File: src/rtl/bram_pkg.sv
// Shared widths and FSM state encoding for the BRAM arbiter.
package bram_pkg;

    localparam int ADDR_W = 4;
    localparam int DATA_W = 8;

    typedef enum logic [1:0] {
        IDLE  = 2'd0,
        ACC   = 2'd1,
        RWAIT = 2'd2
    } state_t;

endpackage

File: src/rtl/bram_arbiter_rr_pick2.sv
// Two-way winner selection: round-robin with ROUND_ROBIN_EN, else fixed priority to requester 0.
module rr_pick2 (
    input  logic req0,
    input  logic req1,
`ifdef ROUND_ROBIN_EN
    input  logic last,
`endif
    output logic pick
);

    always_comb begin
`ifdef ROUND_ROBIN_EN
        // On contention favour whoever was not served last.
        pick = (req0 && req1) ? ~last : req1;
`else
        pick = ~req0 & req1;
`endif
    end

endmodule

File: src/rtl/bram_arbiter.sv
// Two-requester arbiter for a 16x8 single-port block RAM (IDLE -> ACC -> [RWAIT] -> IDLE).
// Optional macro ROUND_ROBIN_EN selects round-robin arbitration instead of fixed priority.
module bram_arbiter
    import bram_pkg::*;
(
    input  logic              CLK,
    input  logic              CLR,
    input  logic              req0,
    input  logic              req1,
    input  logic              we0,
    input  logic              we1,
    input  logic [ADDR_W-1:0] addr0,
    input  logic [ADDR_W-1:0] addr1,
    input  logic [DATA_W-1:0] wdata0,
    input  logic [DATA_W-1:0] wdata1,
    output logic              gnt0,
    output logic              gnt1,
    output logic              rvalid0,
    output logic              rvalid1,
    output logic [DATA_W-1:0] rdata,
    output logic              bram_we,
    output logic [ADDR_W-1:0] bram_addr,
    output logic [DATA_W-1:0] bram_din,
    input  logic [DATA_W-1:0] bram_dout,
    output logic              busy
);

    state_t state;
    logic   owner;
    logic   pick;

`ifdef ROUND_ROBIN_EN
    logic last;

    rr_pick2 u_pick (
        .req0 (req0),
        .req1 (req1),
        .last (last),
        .pick (pick)
    );
`else
    rr_pick2 u_pick (
        .req0 (req0),
        .req1 (req1),
        .pick (pick)
    );
`endif

    assign busy = (state != IDLE);

    always_ff @(posedge CLK) begin
        if (CLR) begin
            state     <= IDLE;
            owner     <= 1'b0;
            gnt0      <= 1'b0;
            gnt1      <= 1'b0;
            rvalid0   <= 1'b0;
            rvalid1   <= 1'b0;
            rdata     <= '0;
            bram_we   <= 1'b0;
            bram_addr <= '0;
            bram_din  <= '0;
`ifdef ROUND_ROBIN_EN
            last      <= 1'b1;
`endif
        end else begin
            rvalid0 <= 1'b0;
            rvalid1 <= 1'b0;
            case (state)
                IDLE: begin
                    if (req0 || req1) begin
                        owner     <= pick;
                        gnt0      <= ~pick;
                        gnt1      <= pick;
                        bram_we   <= pick ? we1    : we0;
                        bram_addr <= pick ? addr1  : addr0;
                        bram_din  <= pick ? wdata1 : wdata0;
`ifdef ROUND_ROBIN_EN
                        last      <= pick;
`endif
                        state     <= ACC;
                    end
                end
                ACC: begin
                    gnt0    <= 1'b0;
                    gnt1    <= 1'b0;
                    bram_we <= 1'b0;
                    // The RAM commits a write at this edge; reads still need the data cycle.
                    state   <= bram_we ? IDLE : RWAIT;
                end
                RWAIT: begin
                    rdata   <= bram_dout;
                    rvalid0 <= ~owner;
                    rvalid1 <= owner;
                    state   <= IDLE;
                end
                default: state <= IDLE;
            endcase
        end
    end

endmodule

File: config.mk
export PLATFORM = ihp-sg13g2
export DESIGN_NAME = bram_arbiter
export DESIGN_NICKNAME = d
export VERILOG_FILES = /design/src/rtl/bram_pkg.sv /design/src/rtl/bram_arbiter_rr_pick2.sv /design/src/rtl/bram_arbiter.sv
export SDC_FILE = /design/constraint.sdc
export NUM_CORES = 1
export LEC_CHECK = 0
export ABC_AREA = 0
export ABC_CLOCK_PERIOD_IN_PS = 1000
export BUFFER_PORTS_ARGS = -buffer_cell sg13g2_buf_1
export CORE_MARGIN = 20
export CORE_UTILIZATION = 51
export CTS_BUF_LIST = sg13g2_buf_8
export DETAILED_ROUTE_END_ITERATION = 8
export PLACE_DENSITY = 0.83
export SETUP_SLACK_MARGIN = 0.2
export SLEW_MARGIN = 20
export SYNTH_ARGS = -nofsm -noshare
export SYNTH_HDL_FRONTEND = slang
export SYNTH_HIERARCHICAL = 1
export SYNTH_SLANG_ARGS = --single-unit
File: constraint.sdc
create_clock -name CLK -period 1 [get_ports CLK]
set_input_delay 0.15 -clock CLK [delete_from_list [all_inputs] [get_ports CLK]]
set_output_delay 0.15 -clock CLK [all_outputs]
set_load 0.02 [all_outputs]
## Word level (Yosys, flattened, before mapping)

Cells that the tools add are included.

- Input bits: 38
- Output and inout bits: 26
- Logic and storage cells: 37
- Bits in registers: 28

- Bitwise operators: 5
- Reduce and logical (&&, ||, !) cells: 7
- Equal/unequal tests: 3
- Multiplexer cells: 12

Operators with widths:

| cell | number |
|---|---|
| 8-bit two-way mux | 1 |
| 1-bit case mux with 2 select lines | 3 |
| 1-bit two-way mux | 4 |
| 2-bit two-way mux | 2 |
| 4-bit two-way mux | 1 |
| 1-bit NOT | 4 |
| 2-bit case mux with 2 select lines | 1 |
| 2-bit AND reduction | 2 |
| 2-bit nonzero test | 2 |
| 2-bit by 1-bit equality test with 1-bit output (second input constant) | 1 |
| 2-bit equality test (second input constant) | 1 |
| 2-bit zero test | 1 |
| 2-bit != test (second input constant) | 1 |
| 2-bit OR reduction | 1 |
| 1-bit AND | 1 |
| 1-bit logical OR | 1 |

## Longest topological paths before layout

Gate-level depths: netlist (run 1).

- Word-level depth: 5
- Mapped depth: 6

## Modules after synthesis

The synthesis (run 1) kept the hierarchy.

By module, submodules not included:

| module | area an instance (µm²) | cells each | instances |
|---|---|---|---|
| bram_arbiter | 2619.9 | 139 | 1 |
| rr_pick2 | 12.7 | 1 | 1 |

## Worst setup path before layout (run 1)

OpenSTA, ideal clock, no wires.

- Path type: input-to-reg
- Start point: input port req1
- End point: register bram_addr[0]
- Buffers on the path: 2
- Stages on the path: 6
- Library setup time: 0.126 ns
- Data arrival time: 0.667 ns
- Required time: 0.874 ns
- Slack: 0.207 ns
- Cell sequence: nor2b_2 > buf_8 > buf_8 > mux2_1 > nor3_2 > nor3_1

- Cells in the longest elaborated chain, start to end: 2
- Elaborated cells between the ends (all ways): 4
- Those cells by class: 1 x mux; 1 x bitwise; 2 x reduce/logical

RTL lines:

| item | RTL line | RTL |
|---|---|---|
| start, declared | bram_arbiter.sv:9 | `input logic req1,` |
| 1-bit AND or 1-bit logical OR (tied branches) | bram_arbiter_rr_pick2.sv:16, bram_arbiter.sv:71 |  |
| 4-bit two-way mux or 2-bit AND reduction (tied branches) | - |  |
| end signal, assigned | bram_arbiter.sv:76 | `bram_addr <= pick ? addr1 : addr0;` |
| end, declared | bram_arbiter.sv:22 | `output logic [ADDR_W-1:0] bram_addr,` |

Several ways; a longest one is shown, not always the timed one.
A chain may end at the register's enable or synchronous reset.

## Worst setup path after layout (run 1)

- Start point: register state[0]
- End point: output port busy

- Cells in the longest elaborated chain, start to end: 1

RTL lines:

| item | RTL line | RTL |
|---|---|---|
| start, declared | bram_arbiter.sv:28 | `state_t state;` |
| start signal, assigned | bram_arbiter.sv:89 | `state <= bram_we ? IDLE : RWAIT;` |
| 2-bit nonzero test | bram_arbiter.sv:49 | `assign busy = (state != IDLE);` |
| end, declared | bram_arbiter.sv:25 | `output logic busy` |

Every way passes these cells.

==> impl_metrics.ini, run 1 <==
[outcome]
outcome = complete, no violations

[synthesis]
ys_seq_elements = 28
synth_area_um2 = 2630
syn_inst = 140
synth_warnings = 4
syn_area_per_cell_um2 = 18.8
yosysUniqueCellTypes = 22
synth_ff_type = dfrbpq_1
seq_area_frac_synth_pct = 52.1

[clock_tree]
clock_path_buffers = 2
cts_made_buffers = 5
clockRootBuffer = buf_8
cts_tree = built
ctsHoldBuffers = 0
clk_pin_slew_ns = 0.03
insertion_delay_ns = 0.14
clkSinkCount = 28
htreeDepth = 2

[global_route]
grt-busiest-layer = Metal2
grt-ovfl-total = 0
grt_usage_pct = 6.17
grt_util_metal2_pct = 15.5
grt_first_pass_wirelength_um = 8400
grtUsagemetal4_pct = 0.196
grt_max_degree = 9
grt_pass1_vias = 1303
antenna_found_initial = 0
grt_use_metal3_pct = 9.79

[detailed_routing]
num_vias = 1275
drt_wl_total_um = 5570
avgRoutedWirePerCell_um = 22.4
viasPerCell = 5.12
drc = 0
first_pass_iters = 4
antenna_left = 0
drt_iter0_drc = 89

[power]
vdd_ir_drop_max_uv = 4470
power_density_nw_per_um2 = 754
p_leak_nw = 105

[setup_path]
rr_worst_depth = 5
cp-start-kind = register
worstPathArrival_ns = 0.68
path_max_fanout = 7
crit_chain = nor2_2 > inv_4 > buf_8 > buf_8
r2r-end = gnt0$_SDFFE_PP0P_
worstPathRequired_ns = 0.85
worstReg2RegStart = state[0]$_SDFFE_PP0P_
cp_top_family = buffers and inverters
crit_buf_inv = 3
critPathKind = reg -> out
crit_slowest_cell = dfrbpq_2
critPathMostFrequentCell = buf_8
end_kind = primary output
reg2reg_slack_ns = 0.18
critical_path.max_stage_delay_ns = 0.19

[floorplan]
core_area_um2 = 4870
initial_core_util_pct = 54.1
die_area_um2 = 12500
io_pins = 64
rows = 18
die_y_um = 112
die_width_um = 112
n_tap_cell = 0

[sta]
finalHoldViolCount = 0
period_needed_ns = 0.826
tns_ns = 0
finalMaxSlewViolations = 0
post-route-period-util_pct = 82.6
finClkSkew_ns = 0.00194
drv_fanout = 0
relSlewSlack_pct = 93.3
grt_setup_unrepaired = yes
worstMarginPinSlew_ns = 0.169
max_freq_ghz = 1.21
setup_viol = 0

[flow_run]
drv_cap = 0

[hold_path]
hold_class = in -> reg
hold_start = bram_dout[1]
min_to = rdata[1]$_SDFFE_PP0P_
hold_depth = 3

[finish]
syn_to_final_growth_pct = 35.6
antenna_cells = 0
final_nets = 289
stdcell_count = 249
post_route_cells_drive_above_1_share_pct = 15.3

[placement]
port_buffers = 63
dp_cells = 238
dpl.hpwl_um = 4340
routabilityCongestion = 0.578
placed cells by master, fill, tap and decap left out, types with 8 or more instances in the layout:
| master | Yosys | final |
|---|---|---|
| buf_1 | 2 | 71 |
| tiehi | 1 | 28 |
| dfrbpq_1 | 28 | 27 |
| a21oi_1 | 24 | 24 |
| nor3_1 | 19 | 18 |
| nand2_1 | 16 | 16 |
| mux2_1 | 13 | 13 |
| buf_8 | 6 | 13 |
| nor3_2 | 8 | 9 |
| buf_2 | 3 | 8 |
layer usage:
layer / up-vias / routed length, um
Metal1: 708 / -
Metal2: 555 / 3000
Metal3: 12 / 2490
Metal4: 0 / 81
Metal5: - / 0
worst register-to-register path: stages (launching register included):
cell and delay (ns):
dfrbpq_2 0.19, nor2_2 0.12, inv_4 0.06, buf_8 0.08, or4_1 0.19, o21ai_1 0.05
cell usage after synthesis, types with 3 or more instances:
cell type | count | area (um^2)
dfrbpq_1 | 28 | 1370
a21oi_1 | 24 | 218
nor3_2 | 8 | 131
nor3_1 | 19 | 172
buf_2 | 3 | 27.2
nand2_1 | 16 | 116
mux2_1 | 13 | 236
buf_8 | 6 | 142
where the power goes:
group,total (mW),internal [mW],switching (mW)
clock,0.611,0.369,0.242
combinational,0.434,0.205,0.229
sequential,1.65,1.62,0.0265
total,2.69,2.19,0.498
metrics by stage:
| stage | power, mW | hold WS, ns | area [um^2] | util [%] | setup slack (ns) |
|---|---|---|---|---|---|
| floorplan | 1.92 | 0.252 | 2830 | - | 0.207 |
| CTS | 2.66 | 0.168 | 3470 | 71.3 | 0.172 |
| global route | 2.79 | 0.175 | 3570 | 73.3 | 0.131 |
| global placement | 2.02 | 0.266 | 3290 | 67.5 | 0.113 |
| finish | 2.69 | 0.171 | 3570 | 73.3 | 0.174 |
| detailed placement | 2.02 | 0.265 | 3290 | 67.5 | 0.0682 |
what timing repair did:
item | in CTS | in global routing
pin swaps | 1 | 7
resized for setup | 4 | 15
hold endpoints to repair | 0 | 0
setup endpoints to repair | 19 | 27
setup buffers | 5 | 1
sequential cells by signal, summed over array words and instances, names as in the netlist:
signal and cells:
bram_din 8, owner 1, rvalid0 1, gnt0 1, rdata 8, rvalid1 1
bram_we 1, gnt1 1, bram_addr 4, state 2
cells by family after synthesis:
logic type | share of synthesized area (%)
buffers and inverters | 7.79
AND/OR/NAND/NOR | 21.1
flip-flops | 52.1
other | 0.276
multiplexers | 8.96
AO/OA/AOI/OAI | 9.78
worst max path at each step:
stage | from | end | slack [ns] | cells after the start
finish | state[0]$_SDFFE_PP0P_ | busy | 0.17 | 4
detailed placement | req1 | bram_din[4]$_SDFFE_PP0P_ | 0.07 | 6
CTS | state[1]$_SDFFE_PP0P_ | owner$_SDFFE_PP0P_ | 0.17 | 5
floorplan | req1 | bram_addr[0]$_SDFFE_PP0P_ | 0.21 | 6
global placement | req1 | bram_din[0]$_SDFFE_PP0P_ | 0.11 | 6
global route | state[0]$_SDFFE_PP0P_ | bram_din[7]$_SDFFE_PP0P_ | 0.13 | 4
final cells by class:
class                   count  area, um^2
multi-input cells          97        1060
repair buffers             88         791
clock buffers               5         118
fillers                   222        1300
flip-flops and latches     28        1370
tie cells                  28         203
inverters                   3        21.8
Note: power is estimated with default switching activity, not from simulation.
==> inputs of run 2 (changes only) <==
--- a/config.mk
+++ b/config.mk
@@ -6,7 +6,7 @@
 export NUM_CORES = 1
 export LEC_CHECK = 0
 export ABC_AREA = 0
-export ABC_CLOCK_PERIOD_IN_PS = 1000
+export ABC_CLOCK_PERIOD_IN_PS = 800
 export BUFFER_PORTS_ARGS = -buffer_cell sg13g2_buf_1
 export CORE_MARGIN = 20
 export CORE_UTILIZATION = 51
==> constraint.sdc (replaced) <==
create_clock -name CLK -period 0.8 [get_ports CLK]
set_input_delay 0.12 -clock CLK [delete_from_list [all_inputs] [get_ports CLK]]
set_output_delay 0.12 -clock CLK [all_outputs]
set_load 0.02 [all_outputs]
==> run 2 against run 1 <==
  * The flow now finishes with violations (negative setup slack)
  * Critical path depth rose by 1
  * Sequential power rose by 27%
  * Non-clock buffer count rose by 3
  * Register-to-register slack got worse by 0.20 ns
  * Power rose by 34%
  * Sequential cell count did not move
  * Sequential share of layout area fell by 4.3 points
==> impl_metrics.ini, run 2 (synthesis results as in run 1) <==
[outcome]
outcome = finished, violations left
violations = negative setup slack

[hold_path]
hold_depth = 3
hold_class = in -> reg
min_to = rdata[5]$_SDFFE_PP0P_
hold_start = bram_dout[5]

[sta]
finClkSkew_ns = 0.00449
setup_viol = 5
grt_setup_unrepaired = yes
drv_fanout = 0
finalHoldViolCount = 0
worstMarginPinSlew_ns = 0.228
setup_ws_ns = -0.0245
relSlewSlack_pct = 90.9
finalMaxSlewViolations = 0
max_freq_ghz = 1.21
post-route-period-util_pct = 103
period_needed_ns = 0.824

[setup_path]
worstPathRequired_ns = 0.80
crit_buf_inv = 2
end_kind = register
critPathLaunch = state[1]$_SDFFE_PP0P_
critPathKind = reg -> reg
r2r-end = bram_addr[2]$_SDFFE_PP0P_
cp-start-kind = register
worstPathArrival_ns = 0.82
cp_top_family = simple AND/OR/NAND/NOR gates
crit_chain = nor2_2 > buf_2 > buf_8 > a21oi_2 > nor3_1
worstReg2RegStart = state[1]$_SDFFE_PP0P_
path_max_fanout = 7
reg2reg_slack_ns = -0.02
rr_worst_depth = 5
critical_path.max_stage_delay_ns = 0.19
crit_slowest_cell = dfrbpq_2

[floorplan]
initial_core_util_pct = 54.1
die_y_um = 112
die_area_um2 = 12500
io_pins = 64
n_tap_cell = 0
die_width_um = 112
rows = 18
core_area_um2 = 4870

[power]
power.internal_mw = 2.87
p_sw_uw = 739
p_leak_nw = 89.9
total_power_mw = 3.61
vdd_ir_drop_max_uv = 9960
p_clk_share_pct = 22.6
comb_power_share_pct = 19.6
p_sw_share_pct = 20.5
power_density_nw_per_um2 = 889
p_seq_share_pct = 57.8

[placement]
dpl.hpwl_um = 4750
port_buffers = 63
place_area_um2 = 3410
routabilityCongestion = 0.552

[global_route]
antenna_found_initial = 0
grt_pass1_vias = 1396
grt_first_pass_wirelength_um = 9480
grt-ovfl-total = 0
grt_max_degree = 9
grt_usage_pct = 6.98

[clock_tree]
clkSinkCount = 28
clock_path_buffers = 2
htreeDepth = 2
clk_pin_slew_ns = 0.03
cts_made_buffers = 5
cts_tree = built
clockRootBuffer = buf_8
insertion_delay_ns = 0.15

[detailed_routing]
drt_iter0_drc = 61
num_vias = 1387
antenna_left = 0
drt_wl_total_um = 6660
avgRoutedWirePerCell_um = 26.1
viasPerCell = 5.44
first_pass_iters = 4
drc = 0

[flow_run]
drv_cap = 0

[finish]
post_route_cells_drive_above_1_share_pct = 41.2
final_common_cell = buf_1
reg_top3 = bram_din x8, rdata x8, bram_addr x4
final_nets = 292
final_cell_mix = buf_1 (52), tiehi (28), buf_8 (25)
antenna_cells = 0
stdcell_area_um2 = 4060
syn_to_final_growth_pct = 54.2
-- run 2: changes by cell type in the layout (fill, tap and decap cells not counted), moves of 2 or more --
cell / previous run / this run
nand2_2: 0 / 5
nor3_2: 9 / 24
nor3_1: 18 / 3
a21oi_1: 24 / 8
buf_8: 13 / 25
dfrbpq_1: 27 / 20
buf_1: 71 / 52
a21oi_2: 0 / 16
nand2_1: 16 / 11
dfrbpq_2: 1 / 8
buf_2: 8 / 18
inv_1: 2 / 4
-- run 2: timing repair --
| item | in CTS | in global routing |
|---|---|---|
| gates resized for setup | 29 | 56 |
| setup buffers | 6 | 1 |
| pin swaps | 11 | 15 |
| hold endpoints to repair | 0 | 0 |
| setup endpoints to repair | 33 | 47 |
| hold buffers | 0 | 0 |
-- run 2: layout make-up --
| type | count | area, um^2 |
|---|---|---|
| clock buffer | 5 | 118 |
| clock inverter | 3 | 16.3 |
| fill | 170 | 806 |
| inverter | 3 | 23.6 |
| multi-input combinational | 97 | 1290 |
| sequential | 28 | 1390 |
| tie | 28 | 203 |
| timing repair buffer | 91 | 1030 |
-- run 2: power by group through the flow --
| stage | Combinational, mW | Clock (mW) | Sequential (mW) |
|---|---|---|---|
| after floorplan | 0.281 | 0 | 2.13 |
| after global placement | 0.479 | 0 | 2.08 |
| after detailed placement | 0.491 | 0 | 2.08 |
| after CTS | 0.575 | 0.826 | 2.07 |
| after global routing | 0.759 | 0.869 | 2.10 |
| final | 0.707 | 0.817 | 2.09 |
-- run 2: worst max path at each step --
| stage | endpoint | slack [ns] | cells past startpoint |
|---|---|---|---|
| after floorplan | bram_addr[0]$_SDFFE_PP0P_ | 0.04 | 6 |
| after global placement | bram_addr[2]$_SDFFE_PP0P_ | -0.03 | 6 |
| after detailed placement | bram_din[7]$_SDFFE_PP0P_ | -0.06 | 6 |
| after CTS | busy | 0.02 | 4 |
| after global routing | bram_addr[2]$_SDFFE_PP0P_ | -0.09 | 5 |
| final | bram_addr[2]$_SDFFE_PP0P_ | -0.02 | 5 |
-- run 2: worst reg2reg max path: stages, from the launching register on --
cell	delay, ns
dfrbpq_2	0.19
nor2_2	0.11
buf_2	0.12
buf_8	0.09
a21oi_2	0.06
nor3_1	0.11
-- run 2: layer usage --
metal / track usage [%] / up-vias / wire [um]
Metal5: 0 / - / 0
Metal4: 0 / 0 / 60
Metal3: 10.1 / 18 / 2710
Metal2: 19.1 / 654 / 3890
Metal1: - / 715 / -
-- run 2: per-stage QoR --
| step | util (%) | std cells | TNS [ns] | hold slack [ns] | worst slack, ns |
|---|---|---|---|---|---|
| after CTS | 76.8 | 254 | 0 | 0.139 | 0.0163 |
| final | 83.4 | 255 | -0.0480 | 0.150 | -0.0245 |
| after global routing | 83.4 | 255 | -0.578 | 0.151 | -0.0857 |
| after detailed placement | 70.0 | 240 | -0.623 | 0.275 | -0.0638 |
| after global placement | 70.0 | 240 | -0.326 | 0.262 | -0.0328 |
| after floorplan | - | 167 | 0 | 0.230 | 0.0448 |
==> inputs of run 3 (changes only) <==
--- a/config.mk
+++ b/config.mk
@@ -7,7 +7,7 @@
 export LEC_CHECK = 0
 export ABC_AREA = 0
 export ABC_CLOCK_PERIOD_IN_PS = 800
-export BUFFER_PORTS_ARGS = -buffer_cell sg13g2_buf_1
+export BUFFER_PORTS_ARGS = -buffer_cell sg13g2_buf_2
 export CORE_MARGIN = 20
 export CORE_UTILIZATION = 51
 export CTS_BUF_LIST = sg13g2_buf_8
==> constraint.sdc (replaced) <==
create_clock -name CLK -period 0.8 [get_ports CLK]
set_input_delay 0.16 -clock CLK [delete_from_list [all_inputs] [get_ports CLK]]
set_output_delay 0.16 -clock CLK [all_outputs]
set_load 0.02 [all_outputs]
==> run 3 against run 2 <==
  * The run still ends with negative setup slack unresolved
  * Critical path depth increased by 1
  * Global-route usage increased by 0.54 points
  * Count of clock-buffer cells in the layout unchanged
  * Cell count increased by 7.8%
  * Sequential share of layout area decreased by 3.7 points
  * Non-clock buffer count increased by 20
  * Wire length increased by 34%
  * Via count increased by 20%
  * Highest routed layer unchanged
==> impl_metrics.ini, run 3 (synthesis results as in run 1) <==
[floorplan]
initial_core_util_pct = 54.1
die_width_um = 112
die_y_um = 112
core_area_um2 = 4870
n_tap_cell = 0
die_area_um2 = 12500
io_pins = 64
rows = 18

[global_route]
grtUsagemetal4_pct = 0.118
grt_pass1_vias = 1446
grt_use_metal3_pct = 10.8
grt-busiest-layer = Metal2
grt_first_pass_wirelength_um = 10200
grt_max_degree = 9
antenna_found_initial = 0
grt_usage_pct = 7.51
grt-ovfl-total = 0
grt_util_metal2_pct = 20.5

[setup_path]
cp-start-kind = register
critPathMostFrequentCell = buf_16
end_kind = register
critical_path.max_stage_delay_ns = 0.20
crit_buf_inv = 3
cp_top_family = compound AO/OA/AOI/OAI gates
path_max_fanout = 4
worstPathRequired_ns = 0.81
critPathKind = reg -> reg
crit_slowest_cell = dfrbpq_2
worstPathArrival_ns = 0.98
crit_chain = nor2_2 > inv_4 > buf_16 > buf_16 > o21ai_1 > a21oi_1

[detailed_routing]
drc = 0
drt_wl_total_um = 8940
avgRoutedWirePerCell_um = 32.5
antenna_left = 0
num_vias = 1660
drt_iter0_drc = 79
viasPerCell = 6.04
first_pass_iters = 4

[sta]
fin_hold_ws_ns = 0.198
drv_fanout = 0
post-route-period-util_pct = 121
max_freq_ghz = 1.04
tns_ns = -2.22
grt_setup_unrepaired = yes
finalHoldViolCount = 0
period_needed_ns = 0.964
worstMarginPinSlew_ns = 0.220
finClkSkew_ns = 0.00482
relSlewSlack_pct = 91.2
setup_ws_ns = -0.164
finalMaxSlewViolations = 0
setup_viol = 28

[outcome]
outcome = finished, violations left
violations = negative setup slack

[power]
power_density_nw_per_um2 = 843
total_power_mw = 3.90
p_leak_nw = 83.1
vdd_ir_drop_max_uv = 5940
comb_power_share_pct = 24.7
p_seq_share_pct = 54.1
p_clk_share_pct = 21.2
p_sw_uw = 813
p_sw_share_pct = 20.8
power.internal_mw = 3.09

[finish]
reg_top3 = bram_din x8, rdata x8, bram_addr x4
antenna_cells = 0
n_fill_cell = 84
final_cell_mix = buf_2 (51), buf_8 (42), tiehi (28)
post_route_cells_drive_above_1_share_pct = 57.5
final_common_cell = buf_2
regArea_um2 = 1410
syn_to_final_growth_pct = 75.9
final_nets = 312
multi_input_area_um2 = 1190
stdcell_count = 275

[clock_tree]
htreeDepth = 2
ctsHoldBuffers = 0
clk_pin_slew_ns = 0.03
insertion_delay_ns = 0.15
cts_tree = built
clkSinkCount = 28
cts_made_buffers = 5
clockRootBuffer = buf_8
clock_path_buffers = 2

[placement]
routabilityCongestion = 0.570
dp_cells = 241
dpl.hpwl_um = 4810
port_buffers = 63

[flow_run]
drv_cap = 0

[hold_path]
hold_class = in -> reg
run 3: cell types whose count changed in the layout (fill, tap and decap cells not counted), sizes merged:
| cell | previous run | this run |
|---|---|---|
| buf | 96 | 116 |
run 3: per-stage QoR:
stage               area (um^2)  utilization [%]  setup slack, ns
floorplan                  2920                -          0.00870
global placement           3480             71.6          -0.0720
detailed placement         3480             71.6           -0.129
CTS                        4150             85.2          -0.0113
global route               4630             95.2           -0.188
finish                     4630             95.2           -0.164
run 3: worst reg2reg max path: cells and delay by family, from the launching register on:
kind,cells,stage delay (ns)
DFF,1,0.20
AOI/OAI and AO/OA,2,0.27
and+or+nand+nor,1,0.13
buffers and inverters,3,0.23
run 3: final cells by class:
| cell class | count | share of cell area [%] |
|---|---|---|
| repair buffers | 111 | 36.1 |
| clock inverters | 3 | 0.353 |
| multi-input cells | 97 | 25.7 |
| flip-flops and latches | 28 | 30.4 |
| inverters | 3 | 0.509 |
| clock buffers | 5 | 2.55 |
| tie cells | 28 | 4.39 |
run 3: final timing paths:
| path | startpoint | to | slack, ns | cells after the start |
|---|---|---|---|---|
| setup reg to reg | state[1]$_SDFFE_PP0P_ | owner$_SDFFE_PP0P_ | -0.16 | 6 |
| hold reg to reg | bram_din[6]$_SDFFE_PP0P_ | bram_din[6]$_SDFFE_PP0P_ | 0.31 | 2 |
| hold / removal | bram_dout[4] | rdata[4]$_SDFFE_PP0P_ | 0.20 | 3 |
| setup / recovery | state[1]$_SDFFE_PP0P_ | owner$_SDFFE_PP0P_ | -0.16 | 6 |
run 3: what timing repair did:
action | in CTS | in global routing
endpoints found under the hold margin | 0 | 0
pin swaps | 7 | 11
setup endpoints to repair | 38 | 47
gates resized for setup | 50 | 45
setup buffers | 17 | 9
run 3: metal layers:
metal	share of wire [%]	wire length, um
Metal4	5.7	507
Metal5	0	0
Metal2	53	4720
Metal3	42	3710
run 3: power groups by stage:
stage / Sequential [mW] / Combinational, mW / Clock, mW
2_1_floorplan: 2.13 / 0.299 / 0
5_1_grt: 2.12 / 1.01 / 0.869
4_1_cts: 2.09 / 0.727 / 0.813
3_5_place_dp: 2.08 / 0.517 / 0
3_3_place_gp: 2.08 / 0.498 / 0
6_report: 2.11 / 0.964 / 0.828
